==> src/rtl/ifid_ctrl_pkg.sv <==
// Shared definitions for the IF/ID pipeline controller.
// Holds the FSM encoding, the NOP word, the opcodes that read rt, and the instruction field positions.
package ifid_ctrl_pkg;

  typedef enum logic {
    ST_RUN   = 1'b0,
    ST_IMISS = 1'b1
  } state_t;

  localparam logic [31:0] NOP = 32'h0000_0000;

  localparam logic [5:0] OP_R_TYPE = 6'h00;
  localparam logic [5:0] OP_BEQ    = 6'h04;
  localparam logic [5:0] OP_BNE    = 6'h05;
  localparam logic [5:0] OP_SW     = 6'h2B;

  localparam int OP_HI = 31;
  localparam int OP_LO = 26;
  localparam int RS_HI = 25;
  localparam int RS_LO = 21;
  localparam int RT_HI = 20;
  localparam int RT_LO = 16;

  // True for opcodes whose rt field is a source operand rather than a destination.
  function automatic logic uses_rt(input logic [5:0] op);
    return (op == OP_R_TYPE) || (op == OP_BEQ) || (op == OP_BNE) || (op == OP_SW);
  endfunction

endpackage

==> src/rtl/ifid_ctrl_if.sv <==
// Bundle of datapath status inputs and stage-register controls for ifid_ctrl.
// master is the datapath side, slave is the controller side.
interface ifid_ctrl_if #(
  parameter int CNT_W = 16
);

  logic [31:0]      ifid_instr;
  logic             idex_mem_read;
  logic [4:0]       idex_rt;
  logic             branch_taken;
  logic [31:0]      branch_target;
  logic             imem_ready;

  logic             pc_write;
  logic             redirect_valid;
  logic [31:0]      redirect_pc;
  logic             ifid_write;
  logic             ifid_flush;
  logic             idex_bubble;
  logic [CNT_W-1:0] stall_count;
  logic             state;

  modport master (
    output ifid_instr, idex_mem_read, idex_rt, branch_taken, branch_target, imem_ready,
    input  pc_write, redirect_valid, redirect_pc, ifid_write, ifid_flush, idex_bubble,
           stall_count, state
  );

  modport slave (
    input  ifid_instr, idex_mem_read, idex_rt, branch_taken, branch_target, imem_ready,
    output pc_write, redirect_valid, redirect_pc, ifid_write, ifid_flush, idex_bubble,
           stall_count, state
  );

endinterface

==> src/rtl/ifid_hazard_detect.sv <==
// Load-use hazard compare between the load in ID/EX and the sources of the IF/ID instruction.
// Purely combinational; rt is only treated as a source for opcodes that actually read it.
module ifid_hazard_detect
  import ifid_ctrl_pkg::*;
(
  input  logic [31:0] i_instr,
  input  logic        i_mem_read,
  input  logic [4:0]  i_rt,
  output logic        o_hazard
);

  logic [5:0] w_op;
  logic [4:0] w_rs;
  logic [4:0] w_rt;
  logic       w_rs_hit;
  logic       w_rt_hit;
  logic       w_unused_bits;

  assign w_op = i_instr[OP_HI:OP_LO];
  assign w_rs = i_instr[RS_HI:RS_LO];
  assign w_rt = i_instr[RT_HI:RT_LO];

  // Immediate/rd/shamt/funct bits play no part in the hazard decision.
  assign w_unused_bits = &{1'b0, i_instr[15:0]};

  assign w_rs_hit = (i_rt == w_rs);
  assign w_rt_hit = uses_rt(w_op) && (i_rt == w_rt);

  // $zero is never a real dependency, so a load targeting it never stalls.
  assign o_hazard = i_mem_read && (i_rt != 5'd0) && (w_rs_hit || w_rt_hit);

endmodule

==> src/rtl/ifid_ctrl.sv <==
// IF/ID and PC controller: load-use stalls, branch squash, and instruction-miss redirect sequencing.
// All controls are combinational from state, pending-redirect registers and current inputs.
module ifid_ctrl
  import ifid_ctrl_pkg::*;
#(
  parameter int CNT_W = 16
) (
  input  logic   clk,
  input  logic   reset,
  ifid_ctrl_if.slave bus
);

  state_t           r_state;
  state_t           w_state_nxt;
  logic             r_pend;
  logic             w_pend_nxt;
  logic [31:0]      r_pend_pc;
  logic [31:0]      w_pend_pc_nxt;
  logic [CNT_W-1:0] r_stall_count;

  logic             w_hazard;
  logic             w_pc_write;
  logic             w_redirect_valid;
  logic [31:0]      w_redirect_pc;
  logic             w_ifid_write;
  logic             w_ifid_flush;
  logic             w_idex_bubble;

  ifid_hazard_detect u_hazard (
    .i_instr    (bus.ifid_instr),
    .i_mem_read (bus.idex_mem_read),
    .i_rt       (bus.idex_rt),
    .o_hazard   (w_hazard)
  );

  // FSM state register.
  always_ff @(posedge clk) begin
    if (reset) begin
      r_state <= ST_RUN;
    end else begin
      r_state <= w_state_nxt;
    end
  end

  // Pending redirect captured while a fetch is outstanding; reset drops it.
  always_ff @(posedge clk) begin
    if (reset) begin
      r_pend    <= 1'b0;
      r_pend_pc <= 32'h0;
    end else begin
      r_pend    <= w_pend_nxt;
      r_pend_pc <= w_pend_pc_nxt;
    end
  end

  // Saturating count of cycles in which the PC did not advance.
  always_ff @(posedge clk) begin
    if (reset) begin
      r_stall_count <= '0;
    end else if (!w_pc_write && (r_stall_count != {CNT_W{1'b1}})) begin
      r_stall_count <= r_stall_count + 1'b1;
    end
  end

  // Next state and pending-redirect update.
  always_comb begin
    w_state_nxt   = r_state;
    w_pend_nxt    = r_pend;
    w_pend_pc_nxt = r_pend_pc;
    case (r_state)
      ST_RUN: begin
        // A taken branch wins over a miss: the redirected fetch starts next cycle.
        if (!bus.branch_taken && !bus.imem_ready) begin
          w_state_nxt = ST_IMISS;
        end
      end
      ST_IMISS: begin
        if (bus.imem_ready) begin
          w_state_nxt = ST_RUN;
          w_pend_nxt  = 1'b0;
        end else if (bus.branch_taken && !r_pend) begin
          // Only the first redirect seen during a miss is kept; it is the older one.
          w_pend_nxt    = 1'b1;
          w_pend_pc_nxt = bus.branch_target;
        end
      end
      default: begin
        w_state_nxt = ST_RUN;
      end
    endcase
  end

  // Control outputs for the current cycle, with reset forcing a safe squash.
  always_comb begin
    w_pc_write       = 1'b0;
    w_redirect_valid = 1'b0;
    w_redirect_pc    = 32'h0;
    w_ifid_write     = 1'b0;
    w_ifid_flush     = 1'b0;
    w_idex_bubble    = 1'b0;
    if (reset) begin
      w_ifid_flush  = 1'b1;
      w_idex_bubble = 1'b1;
    end else begin
      case (r_state)
        ST_RUN: begin
          if (bus.branch_taken) begin
            w_pc_write       = 1'b1;
            w_redirect_valid = 1'b1;
            w_redirect_pc    = bus.branch_target;
            w_ifid_flush     = 1'b1;
            w_idex_bubble    = 1'b1;
          end else if (!bus.imem_ready) begin
            w_ifid_flush = 1'b1;
          end else if (w_hazard) begin
            // Bubble clears the load from ID/EX, so this stall lasts one cycle.
            w_idex_bubble = 1'b1;
          end else begin
            w_pc_write   = 1'b1;
            w_ifid_write = 1'b1;
          end
        end
        ST_IMISS: begin
          w_ifid_flush = 1'b1;
          if (bus.imem_ready) begin
            w_pc_write = 1'b1;
            if (bus.branch_taken || r_pend) begin
              // Returned word is wrong-path; discard it and redirect.
              w_redirect_valid = 1'b1;
              w_redirect_pc    = bus.branch_taken ? bus.branch_target : r_pend_pc;
              w_idex_bubble    = bus.branch_taken;
            end else begin
              w_ifid_write = 1'b1;
              w_ifid_flush = 1'b0;
            end
          end else begin
            w_idex_bubble = bus.branch_taken;
          end
        end
        default: begin
          w_ifid_flush  = 1'b1;
          w_idex_bubble = 1'b1;
        end
      endcase
    end
  end

  assign bus.pc_write       = w_pc_write;
  assign bus.redirect_valid = w_redirect_valid;
  assign bus.redirect_pc    = w_redirect_pc;
  assign bus.ifid_write     = w_ifid_write;
  assign bus.ifid_flush     = w_ifid_flush;
  assign bus.idex_bubble    = w_idex_bubble;
  assign bus.stall_count    = r_stall_count;
  assign bus.state          = r_state;

endmodule

==> src/flat_wrapper.sv <==
// flat-port wrapper written by rule: the top's interface ports become plain ports
module ifid_ctrl_flat import ifid_ctrl_pkg::*;
#(
  parameter int CNT_W = 16
)
  (clk, reset, bus_ifid_instr, bus_idex_mem_read, bus_idex_rt, bus_branch_taken, bus_branch_target, bus_imem_ready, bus_pc_write, bus_redirect_valid, bus_redirect_pc, bus_ifid_write, bus_ifid_flush, bus_idex_bubble, bus_stall_count, bus_state);
  ifid_ctrl_if #(.CNT_W(CNT_W)) bus_i ();
  input  logic clk;
  input  logic reset;
  input wire logic [$bits(bus_i.ifid_instr)-1:0] bus_ifid_instr;
  input wire logic [$bits(bus_i.idex_mem_read)-1:0] bus_idex_mem_read;
  input wire logic [$bits(bus_i.idex_rt)-1:0] bus_idex_rt;
  input wire logic [$bits(bus_i.branch_taken)-1:0] bus_branch_taken;
  input wire logic [$bits(bus_i.branch_target)-1:0] bus_branch_target;
  input wire logic [$bits(bus_i.imem_ready)-1:0] bus_imem_ready;
  output wire logic [$bits(bus_i.pc_write)-1:0] bus_pc_write;
  output wire logic [$bits(bus_i.redirect_valid)-1:0] bus_redirect_valid;
  output wire logic [$bits(bus_i.redirect_pc)-1:0] bus_redirect_pc;
  output wire logic [$bits(bus_i.ifid_write)-1:0] bus_ifid_write;
  output wire logic [$bits(bus_i.ifid_flush)-1:0] bus_ifid_flush;
  output wire logic [$bits(bus_i.idex_bubble)-1:0] bus_idex_bubble;
  output wire logic [$bits(bus_i.stall_count)-1:0] bus_stall_count;
  output wire logic [$bits(bus_i.state)-1:0] bus_state;
  assign bus_i.ifid_instr = bus_ifid_instr;
  assign bus_i.idex_mem_read = bus_idex_mem_read;
  assign bus_i.idex_rt = bus_idex_rt;
  assign bus_i.branch_taken = bus_branch_taken;
  assign bus_i.branch_target = bus_branch_target;
  assign bus_i.imem_ready = bus_imem_ready;
  assign bus_pc_write = bus_i.pc_write;
  assign bus_redirect_valid = bus_i.redirect_valid;
  assign bus_redirect_pc = bus_i.redirect_pc;
  assign bus_ifid_write = bus_i.ifid_write;
  assign bus_ifid_flush = bus_i.ifid_flush;
  assign bus_idex_bubble = bus_i.idex_bubble;
  assign bus_stall_count = bus_i.stall_count;
  assign bus_state = bus_i.state;
  ifid_ctrl #(.CNT_W(CNT_W)) u_core (.clk(clk), .reset(reset), .bus(bus_i));
endmodule
==> config.mk <==
export PLATFORM = asap7
export DESIGN_NAME = ifid_ctrl_flat
export DESIGN_NICKNAME = d
export VERILOG_FILES = /design/src/rtl/ifid_ctrl_pkg.sv /design/src/rtl/ifid_ctrl_if.sv /design/src/rtl/ifid_hazard_detect.sv /design/src/rtl/ifid_ctrl.sv /design/src/flat_wrapper.sv
export SDC_FILE = /design/constraint.sdc
export NUM_CORES = 1
export LEC_CHECK = 0
export ABC_AREA = 0
export BUFFER_PORTS_ARGS = -buffer_cell BUFx2_ASAP7_75t_R
export CAP_MARGIN = 20
export CORE_MARGIN = 1.2
export CORE_UTILIZATION = 40
export CORNER = WC
export DETAILED_ROUTE_END_ITERATION = 8
export HOLD_SLACK_MARGIN = 5.0
export PLACE_DENSITY = 0.78
export SLEW_MARGIN = 20
export SYNTH_ARGS = -nofsm -noshare
export SYNTH_HDL_FRONTEND = slang
export SYNTH_SLANG_ARGS = --single-unit
==> constraint.sdc <==
# times in ps, capacitances in fF
create_clock -name clk -period 1310 [get_ports clk]
set_input_delay 196.5 -clock clk [delete_from_list [all_inputs] [get_ports clk]]
set_output_delay 196.5 -clock clk [all_outputs]
set_load 2 [all_outputs]
==> reports/qor.txt, run 1 <==
Synth cell types - 31
Hold Crit Class - register to register
detailed router's first-iteration violation count - 84
CP Data Required Time - 1114 ps
vias in the first global route - 3377
critical path arrival - 578 ps
synthesized area - 47.95 µm²
maximum number of pins on one net before global-route repair - 65
CTS tree - done
GR Overflow Total - 0
r2r startpoint - u_core.bus.stall_count[4]$_SDFFE_PP0P_
Clock Skew - 5.347 ps
DR vias - 3504
top cells by area, synth - DFFHQNx1 (30%), OA211x2 (17%), NAND2x1 (14%)
Core Rows - 39
# Max-Cap Violations - 0
hold buffer count at cts - 0
Post-CTS Resized - 0
Core ar. - 114.3 µm²
Clock Latency Late Sink - 83 ps
IO Count - 128
Fmax - 1.292 GHz
final setup fails - 0
CP Launch Type - input pin
largest area contributor in the netlist - DFFHQNx1
Max Transition Viols Final - 0
PortBufs - 111
routed wire length per instance - 1.826 µm
Top FF cell, synth - DFFHQNx1
top-area cell type share of the netlist area - 30.40%
top post-synthesis cells by count - BUFx2 (88), NAND2x1 (78), OA211x2 (70)
nets - 515
sequential share of the synthesized area - 30.40%
cells after synthesis - 413
max_slew headroom - 28.70%
antenna-violating nets left - 0
cell with the most instances after synthesis - BUFx2
Worst Tran Pin Value - 228.2 ps
Pre-Repair DR Iteration Count - 2
depth of the most critical reg-to-reg path - 6
post-synthesis register bit count - 50
DIE HEIGHT - 13.35 µm
crit path from - bus_branch_taken
hold depth - 1
reg2reg setup slack - 822 ps
H-tree Lvls - 2
syn_area_per_cell - 0.1161 µm²
GP Congestion - 0.5378
min Tclk post-route - 774.1 ps
Routed WL - 946 µm
clock root cell - BUFx4
worst setup path end - bus_redirect_pc[30]
CTS sink count - 50
Final period util - 59.09%
Area Growth Syn to Fin - 9.303%
Static Leak - 0.6810 µW
Hold Vio Cnt, Final - 0
Worst setup EP type - output pin
status - completed
Die W - 13.35 µm
DP Wirelength - 700.7 µm
WS Path Type - input pin to output pin
Final TNS setup - 0 ps
share of cells above drive strength 1 - 50.91%
# DRC - 0
crit-path max FO - 38
Cell Count, Final, Fillers Out - 518
ANT cells - 0
vias per cell - 6.764
die area - 178.2 µm²
global-route wire length before repair - 1.526 mm
Reg-to-Reg End - u_core.bus.stall_count[13]$_SDFFE_PP0P_
IR drop worst, VDD - 0.8907 mV
clock-pin slew on the worst setup and hold paths - 39 ps
cts bufs inserted - 5
GRT Overall Usage - 6.333%
Clock Path Buffers - 2
Post-CTS Setup Repair Bufs - 0
Filler cells - 565
Synth Warn # - 1
ys async rst share - 0%
Post-Syn Nets - 487
PD cells - 1329 nW/µm²
RSZ-0062 raised after global routing - no
placed insts - 510
Starting Density - 41.96%
[power by group]
part / switching, µW / internal, µW
Clock: 10.4 / 6.52
Sequential: 0.680 / 36.5
Combinational: 7.14 / 7.67
[worst min path at each step]
| stage | slack [ps] | start | end |
|---|---|---|---|
| 2_1_floorplan | 80 | u_core.bus.stall_count[15]$_SDFFE_PP0P_ | u_core.bus.stall_count[15]$_SDFFE_PP0P_ |
| 3_3_place_gp | 84 | u_core.bus.stall_count[15]$_SDFFE_PP0P_ | u_core.bus.stall_count[15]$_SDFFE_PP0P_ |
| 3_5_place_dp | 87 | u_core.bus.stall_count[15]$_SDFFE_PP0P_ | u_core.bus.stall_count[15]$_SDFFE_PP0P_ |
| 4_1_cts | 87 | u_core.bus.stall_count[15]$_SDFFE_PP0P_ | u_core.bus.stall_count[15]$_SDFFE_PP0P_ |
| 5_1_grt | 89 | u_core.bus.stall_count[15]$_SDFFE_PP0P_ | u_core.bus.stall_count[15]$_SDFFE_PP0P_ |
| 6_report | 86 | u_core.bus.stall_count[15]$_SDFFE_PP0P_ | u_core.bus.stall_count[15]$_SDFFE_PP0P_ |
[flip-flops by register name (all words and copies together) (netlist names)]
signal                  flops
u_core.r_pend_pc           32
u_core.bus.state            1
u_core.r_pend               1
u_core.bus.stall_count     16
[cells in the final DEF (no fill, tap or decap)]
master,synthesis,routed
AND2x2,6,6
AO21x1,17,17
NAND2x1,78,78
OR3x1,5,5
INVx3,0,1
XNOR2x2,10,10
BUFx10,0,2
INVx1,25,23
AND3x1,17,17
NOR3x1,1,1
OR2x4,2,2
NAND3x1,1,1
AND4x1,3,3
BUFx2,88,112
AND5x1,4,4
OA22x2,1,1
AO31x2,1,1
BUFx5,1,1
OR2x2,2,2
BUFx4,0,5
OR4x1,4,4
DFFHQNx1,50,50
AO221x2,1,1
OR5x2,1,1
OAI22x1,1,1
OA211x2,70,70
AOI21x1,4,4
INVx2,1,2
BUFx4f,0,1
NOR2x1,8,8
AND4x2,1,1
OA21x2,5,5
[stage by stage]
stage | total power [µW] | area, µm² | setup WS, ps | hold WS, ps | util (%)
global placement | 53.71 | 51.38 | 499.7 | 84.44 | 44.95
floorplan | 50.89 | 47.95 | 653.7 | 80.50 | -
CTS | 70.09 | 52.01 | 495.3 | 86.90 | 45.50
global route | 71.92 | 52.42 | 516.7 | 89.49 | 45.86
detailed placement | 53.94 | 51.38 | 495.7 | 86.82 | 44.95
finish | 69.66 | 52.42 | 535.9 | 85.61 | 45.86
[routing by layer]
layer  GRT usage [%]  vias up  wire length, µm  share of wire (%)
M1                 -     1402                -                  -
M2             13.77     1845              369                 39
M3             11.09      207              407                 43
M4             3.616       50              114                 12
M5             2.852        0               55                5.8
M6                 0        0                0                  0
M7                 0        -                0                  0
[worst max-delay path: stages]
cell	delay (ps)
BUFx2	37
INVx3	80
BUFx2	130
NAND2x1	26
OA211x2	63
BUFx2	36
[cell families after synthesis]
family,share of synthesized area (%)
simple gates,25.30
buf+inv,17.36
compound gates,23.59
flops,30.40
xor+xnor,3.344
[final cells by class]
type | instances | area, µm² | area share, %
tap | 78 | 2.274 | 4.339
multi-input combinational | 243 | 25.05 | 47.79
timing repair buffer | 115 | 8.690 | 16.58
inverter | 26 | 1.196 | 2.281
sequential | 50 | 14.58 | 27.82
clock buffer | 6 | 0.6269 | 1.196
Note: power is estimated with default switching activity, not from simulation.
==> run 2, diff against run 1 <==
- PLACE_DENSITY: 0.78 -> 0.8
- clock period: 1310 -> 650 ps (I/O delays scaled with it)
==> reports/qor.txt, run 2 (synthesized netlist as in run 1, its figures left out) <==
H-tree Lvls - 2 (unchanged)
nets - 516 (was 515)
Post-CTS Resized - 0 (unchanged)
Clock Skew - 6.354 ps (was 5.347 ps)
antenna-violating nets left - 0 (unchanged)
cts bufs inserted - 5 (unchanged)
max reg flops - 32 (unchanged)
crit-path max FO - 33 (was 38)
GRT Overall Usage - 6.062% (was 6.333%)
share of cells above drive strength 1 - 51.24% (was 50.91%)
detailed router's first-iteration violation count - 48 (was 84)
CTS tree - done (unchanged)
vias in the first global route - 3341 (was 3377)
Pre-Repair DR Iteration Count - 3 (was 2)
Clock Latency Late Sink - 84 ps (was 83 ps)
critical path arrival - 484 ps (was 578 ps)
CP Launch Type - register (was input pin)
Starting Density - 41.96% (unchanged)
Max Transition Viols Final - 0 (unchanged)
most frequent cells in the layout - BUFx2 (116), NAND2x1 (78), OA211x2 (70) (was BUFx2 (112), NAND2x1 (78), OA211x2 (70))
Post-CTS Setup Repair Bufs - 0 (unchanged)
Area after DPL - 51.60 µm² (was 51.38 µm²)
IR drop worst, VDD - 1.026 mV (was 0.8907 mV)
maximum number of pins on one net before global-route repair - 49 (was 65)
DR vias - 3507 (was 3504)
min Tclk post-route - 581.2 ps
placed insts - 513 (was 510)
DIE HEIGHT - 13.35 µm (unchanged)
clock root cell - BUFx4 (unchanged)
hold buffer count at cts - 0 (unchanged)
CP Data Required Time - 553 ps (was 1114 ps)
Core ar. - 114.3 µm² (unchanged)
PD cells - 2784 nW/µm² (was 1329 nW/µm²)
ANT cells - 0 (unchanged)
# DRC - 0 (unchanged)
RSZ-0062 raised after global routing - no (unchanged)
Hold Crit Class - input pin to register (was register to register)
global-route wire length before repair - 1.463 mm (was 1.526 mm)
Final period util - 89.42%
# Max-Cap Violations - 0 (unchanged)
Die W - 13.35 µm (unchanged)
fin util - 45.94% (was 45.86%)
Routed WL - 910 µm (was 946 µm)
clock-pin slew on the worst setup and hold paths - 42 ps (was 39 ps)
GP Congestion - 0.5423 (was 0.5378)
IO Count - 128 (unchanged)
total power - 146.2 µW (was 69.66 µW)
WS Path Type - register to output pin (was input pin to output pin)
Top reg by flops - u_core.r_pend_pc (unchanged)
die area - 178.2 µm² (unchanged)
GR Overflow Total - 0 (unchanged)
CTS sink count - 50 (unchanged)
max_slew headroom - 28.31% (was 28.70%)
final setup fails - 0 (unchanged)
status - completed (unchanged)
Static Leak - 0.6806 µW (was 0.6810 µW)
vias per cell - 6.731 (was 6.764)
Worst Tran Pin Value - 229.4 ps (was 228.2 ps)
Clock Path Buffers - 2 (unchanged)
Area Growth Syn to Fin - 9.485% (was 9.303%)
DP Wirelength - 686 µm (was 700.7 µm)
Cell Count, Final, Fillers Out - 521 (was 518)
Fmax - 1.721 GHz
Final TNS setup - 0 ps (unchanged)
Final Cell Area - 52.50 µm² (was 52.42 µm²)
Core Rows - 39 (unchanged)
Hold Vio Cnt, Final - 0 (unchanged)
Worst setup EP type - output pin (unchanged)
PortBufs - 111 (unchanged)
commonest non-fill, non-tap cell in the layout - BUFx2 (unchanged)
routed wire length per instance - 1.747 µm (was 1.826 µm)
[run 2: routing by layer]
metal  vias up  wire [µm]  track usage [%]
M6           0          0                0
M2        1846        338            12.32
M4          51        115            3.594
M7           -          0                0
M1        1406          -                -
M5           0         49            2.715
M3         204        406            11.24
[run 2: path summary, 6_finish.rpt]
path	cells after the start	start	slack, ps	end
setup / recovery	4	u_core.bus.state$_SDFF_PP0_	69	bus_redirect_pc[19]
hold / removal	2	reset	40	u_core.bus.stall_count[15]$_SDFFE_PP0P_
setup reg to reg	6	u_core.bus.stall_count[3]$_SDFFE_PP0P_	162	u_core.bus.stall_count[13]$_SDFFE_PP0P_
hold reg to reg	1	u_core.bus.stall_count[15]$_SDFFE_PP0P_	84	u_core.bus.stall_count[15]$_SDFFE_PP0P_
[run 2: area by class of cell]
| type | count | area (µm²) |
|---|---|---|
| Inverter | 26 | 1.196 |
| Tap cell | 78 | 2.274 |
| Clock buffer | 8 | 0.9040 |
| Sequential cell | 50 | 14.58 |
| Fill cell | 573 | 61.79 |
| Timing Repair Buffer | 116 | 8.500 |
| Multi-Input combinational cell | 243 | 25.05 |
[run 2: power breakdown]
part           internal, µW  total (µW)  switching, µW  leakage (µW)
clock                  19.3        41.3           22.0        0.0153
combinational          15.0        29.8           14.2         0.537
sequential             73.6        75.1           1.37         0.128
total                   108         146           37.6         0.681
[run 2: critical path, cell delays in order, from the launching register on]
cell,delay [ps]
DFFHQNx1,134
NOR2x1,45
OA21x2,87
OA211x2,86
BUFx2,36
[run 2: stage by stage]
stage          hold WS [ps]  setup slack, ps
6_report              40.05            68.79
5_1_grt               36.29            46.07
4_1_cts               37.10            67.51
3_5_place_dp          84.49            100.9
3_3_place_gp          84.34            106.4
2_1_floorplan         80.50            168.2
==> run 3, diff against run 2 <==
- MAX_ROUTING_LAYER: unset -> M5
==> reports/qor.txt, run 3 (synthesized netlist as in run 1, its figures left out) <==
worst setup path end - bus_redirect_pc[13] (was bus_redirect_pc[19])
detailed router's first-iteration violation count - 50 (was 48)
clock-pin slew on the worst setup and hold paths - 43 ps (was 42 ps)
hold buffer count at cts - 0 (unchanged)
Area Growth Syn to Fin - 10.25% (was 9.485%)
Clock Path Buffers - 2 (unchanged)
Reg-to-Reg End - u_core.bus.stall_count[13]$_SDFFE_PP0P_ (unchanged)
routed wire length per instance - 1.797 µm (was 1.747 µm)
min Tclk post-route - 580.1 ps (was 581.2 ps)
CTS tree - done (unchanged)
die area - 178.2 µm² (unchanged)
PD cells - 2994 nW/µm² (was 2784 nW/µm²)
Hold Slack - 41.05 ps (was 40.05 ps)
cts bufs inserted - 5 (unchanged)
global-route wire length before repair - 1.501 mm (was 1.463 mm)
reg2reg setup slack - 160 ps (was 162 ps)
share of cells above drive strength 1 - 51.24% (unchanged)
total power - 158.3 µW (was 146.2 µW)
Top reg by flops - u_core.r_pend_pc (unchanged)
max reg flops - 32 (unchanged)
most frequent cells in the layout - BUFx2 (115), NAND2x1 (78), OA211x2 (70) (was BUFx2 (116), NAND2x1 (78), OA211x2 (70))
DP Wirelength - 701.2 µm (was 686 µm)
CP Launch Type - register (unchanged)
GR Layer Usage M2 - 13.99% (was 12.32%)
vias in the first global route - 3290 (was 3341)
Max Transition Viols Final - 0 (unchanged)
GR Overflow Total - 0 (unchanged)
Final TNS setup - 0 ps (unchanged)
GP Congestion - 0.5799 (was 0.5423)
CP Data Required Time - 553 ps (about the same)
M3 Use GR - 11.35% (was 11.24%)
Core Rows - 39 (unchanged)
GR Layer Usage M4 - 2.795% (was 3.594%)
depth of the most critical reg-to-reg path - 6 (unchanged)
Clock Latency Late Sink - 84 ps (about the same)
CTS sink count - 50 (unchanged)
clock root cell - BUFx4 (unchanged)
Worst setup EP type - output pin (unchanged)
setup ws final - 69.90 ps (was 68.79 ps)
vias per cell - 6.731 (unchanged)
antenna-violating nets left - 0 (unchanged)
IR drop worst, VDD - 1.557 mV (was 1.026 mV)
Top Usage Layer GRT - M2 (unchanged)
DR vias - 3507 (unchanged)
Core ar. - 114.3 µm² (unchanged)
PortBufs - 111 (unchanged)
commonest non-fill, non-tap cell in the layout - BUFx2 (unchanged)
GRT Overall Usage - 8.048% (was 6.062%)
pre-CTS setup slack - 101.3 ps (was 100.9 ps)
crit-path max FO - 33 (unchanged)
final setup fails - 0 (unchanged)
Routed WL - 936 µm (was 910 µm)
WS Path Type - register to output pin (unchanged)
Pre-Repair DR Iteration Count - 2 (was 3)
Hold Vio Cnt, Final - 0 (unchanged)
status - completed (unchanged)
Hold Crit Class - input pin to register (unchanged)
Final period util - 89.25% (was 89.42%)
nets - 516 (unchanged)
maximum number of pins on one net before global-route repair - 49 (unchanged)
Fmax - 1.724 GHz (was 1.721 GHz)
r2r startpoint - u_core.bus.stall_count[4]$_SDFFE_PP0P_ (was u_core.bus.stall_count[3]$_SDFFE_PP0P_)
Worst Tran Pin Value - 225.8 ps (was 229.4 ps)
Clock Skew - 6.654 ps (was 6.354 ps)
RSZ-0062 raised after global routing - no (unchanged)
crit path from - u_core.bus.state$_SDFF_PP0_ (unchanged)
Static Leak - 0.6896 µW (was 0.6806 µW)
Post-CTS Setup Repair Bufs - 0 (unchanged)
ANT cells - 0 (unchanged)
Die W - 13.35 µm (unchanged)
IO Count - 128 (unchanged)
max_slew headroom - 29.43% (was 28.31%)
# DRC - 0 (unchanged)
DIE HEIGHT - 13.35 µm (unchanged)
# Max-Cap Violations - 0 (unchanged)
critical path arrival - 483 ps (was 484 ps)
Starting Density - 41.96% (unchanged)
Post-CTS Resized - 0 (unchanged)
H-tree Lvls - 2 (unchanged)
run 3: cell types whose count changed in the layout (fill, tap and decap cells not counted):
| cell | delta |
|---|---|
| BUFx24 | +1 |
| BUFx2 | -1 |
run 3: layout make-up:
class / count / area (µm²)
flip-flops and latches: 50 / 14.58
well taps: 78 / 2.274
repair buffers: 116 / 8.500
fillers: 581 / 61.43
clock buffers: 8 / 1.268
multi-input cells: 243 / 25.05
inverters: 26 / 1.196
run 3: worst min path at each step:
stage                                                  from                                      end  slack (ps)  depth (start not counted)
floorplan           u_core.bus.stall_count[15]$_SDFFE_PP0P_  u_core.bus.stall_count[15]$_SDFFE_PP0P_          80                          1
global placement    u_core.bus.stall_count[15]$_SDFFE_PP0P_  u_core.bus.stall_count[15]$_SDFFE_PP0P_          85                          1
detailed placement  u_core.bus.stall_count[15]$_SDFFE_PP0P_  u_core.bus.stall_count[15]$_SDFFE_PP0P_          86                          1
CTS                                                   reset  u_core.bus.stall_count[15]$_SDFFE_PP0P_          40                          2
global route                                          reset  u_core.bus.stall_count[15]$_SDFFE_PP0P_          39                          2
finish                                                reset  u_core.bus.stall_count[15]$_SDFFE_PP0P_          41                          2
run 3: per-layer routing:
layer / routed length, µm / share of wire, %
M4: 94 / 10
M7: 0 / 0
M5: 46 / 4.9
M3: 408 / 44
M6: 0 / 0
M2: 387 / 41
run 3: power breakdown:
group,internal (µW),switching (µW)
sequential,73.5,1.35
clock,30.2,23.2
combinational,15.0,14.3
total,119,38.8
run 3: per-stage QoR:
stage | instance area, µm² | utilization [%] | cells
2_1_floorplan | 47.95 | - | 413
3_3_place_gp | 51.60 | 45.15 | 513
3_5_place_dp | 51.60 | 45.15 | 513
4_1_cts | 52.87 | 46.26 | 521
5_1_grt | 52.87 | 46.26 | 521
6_report | 52.87 | 46.26 | 521
run 3: worst max-delay path, cell delays in order (launching register included):
cell and delay (ps):
DFFHQNx1 134, NOR2x1 45, OA21x2 87, OA211x2 86
BUFx2 36
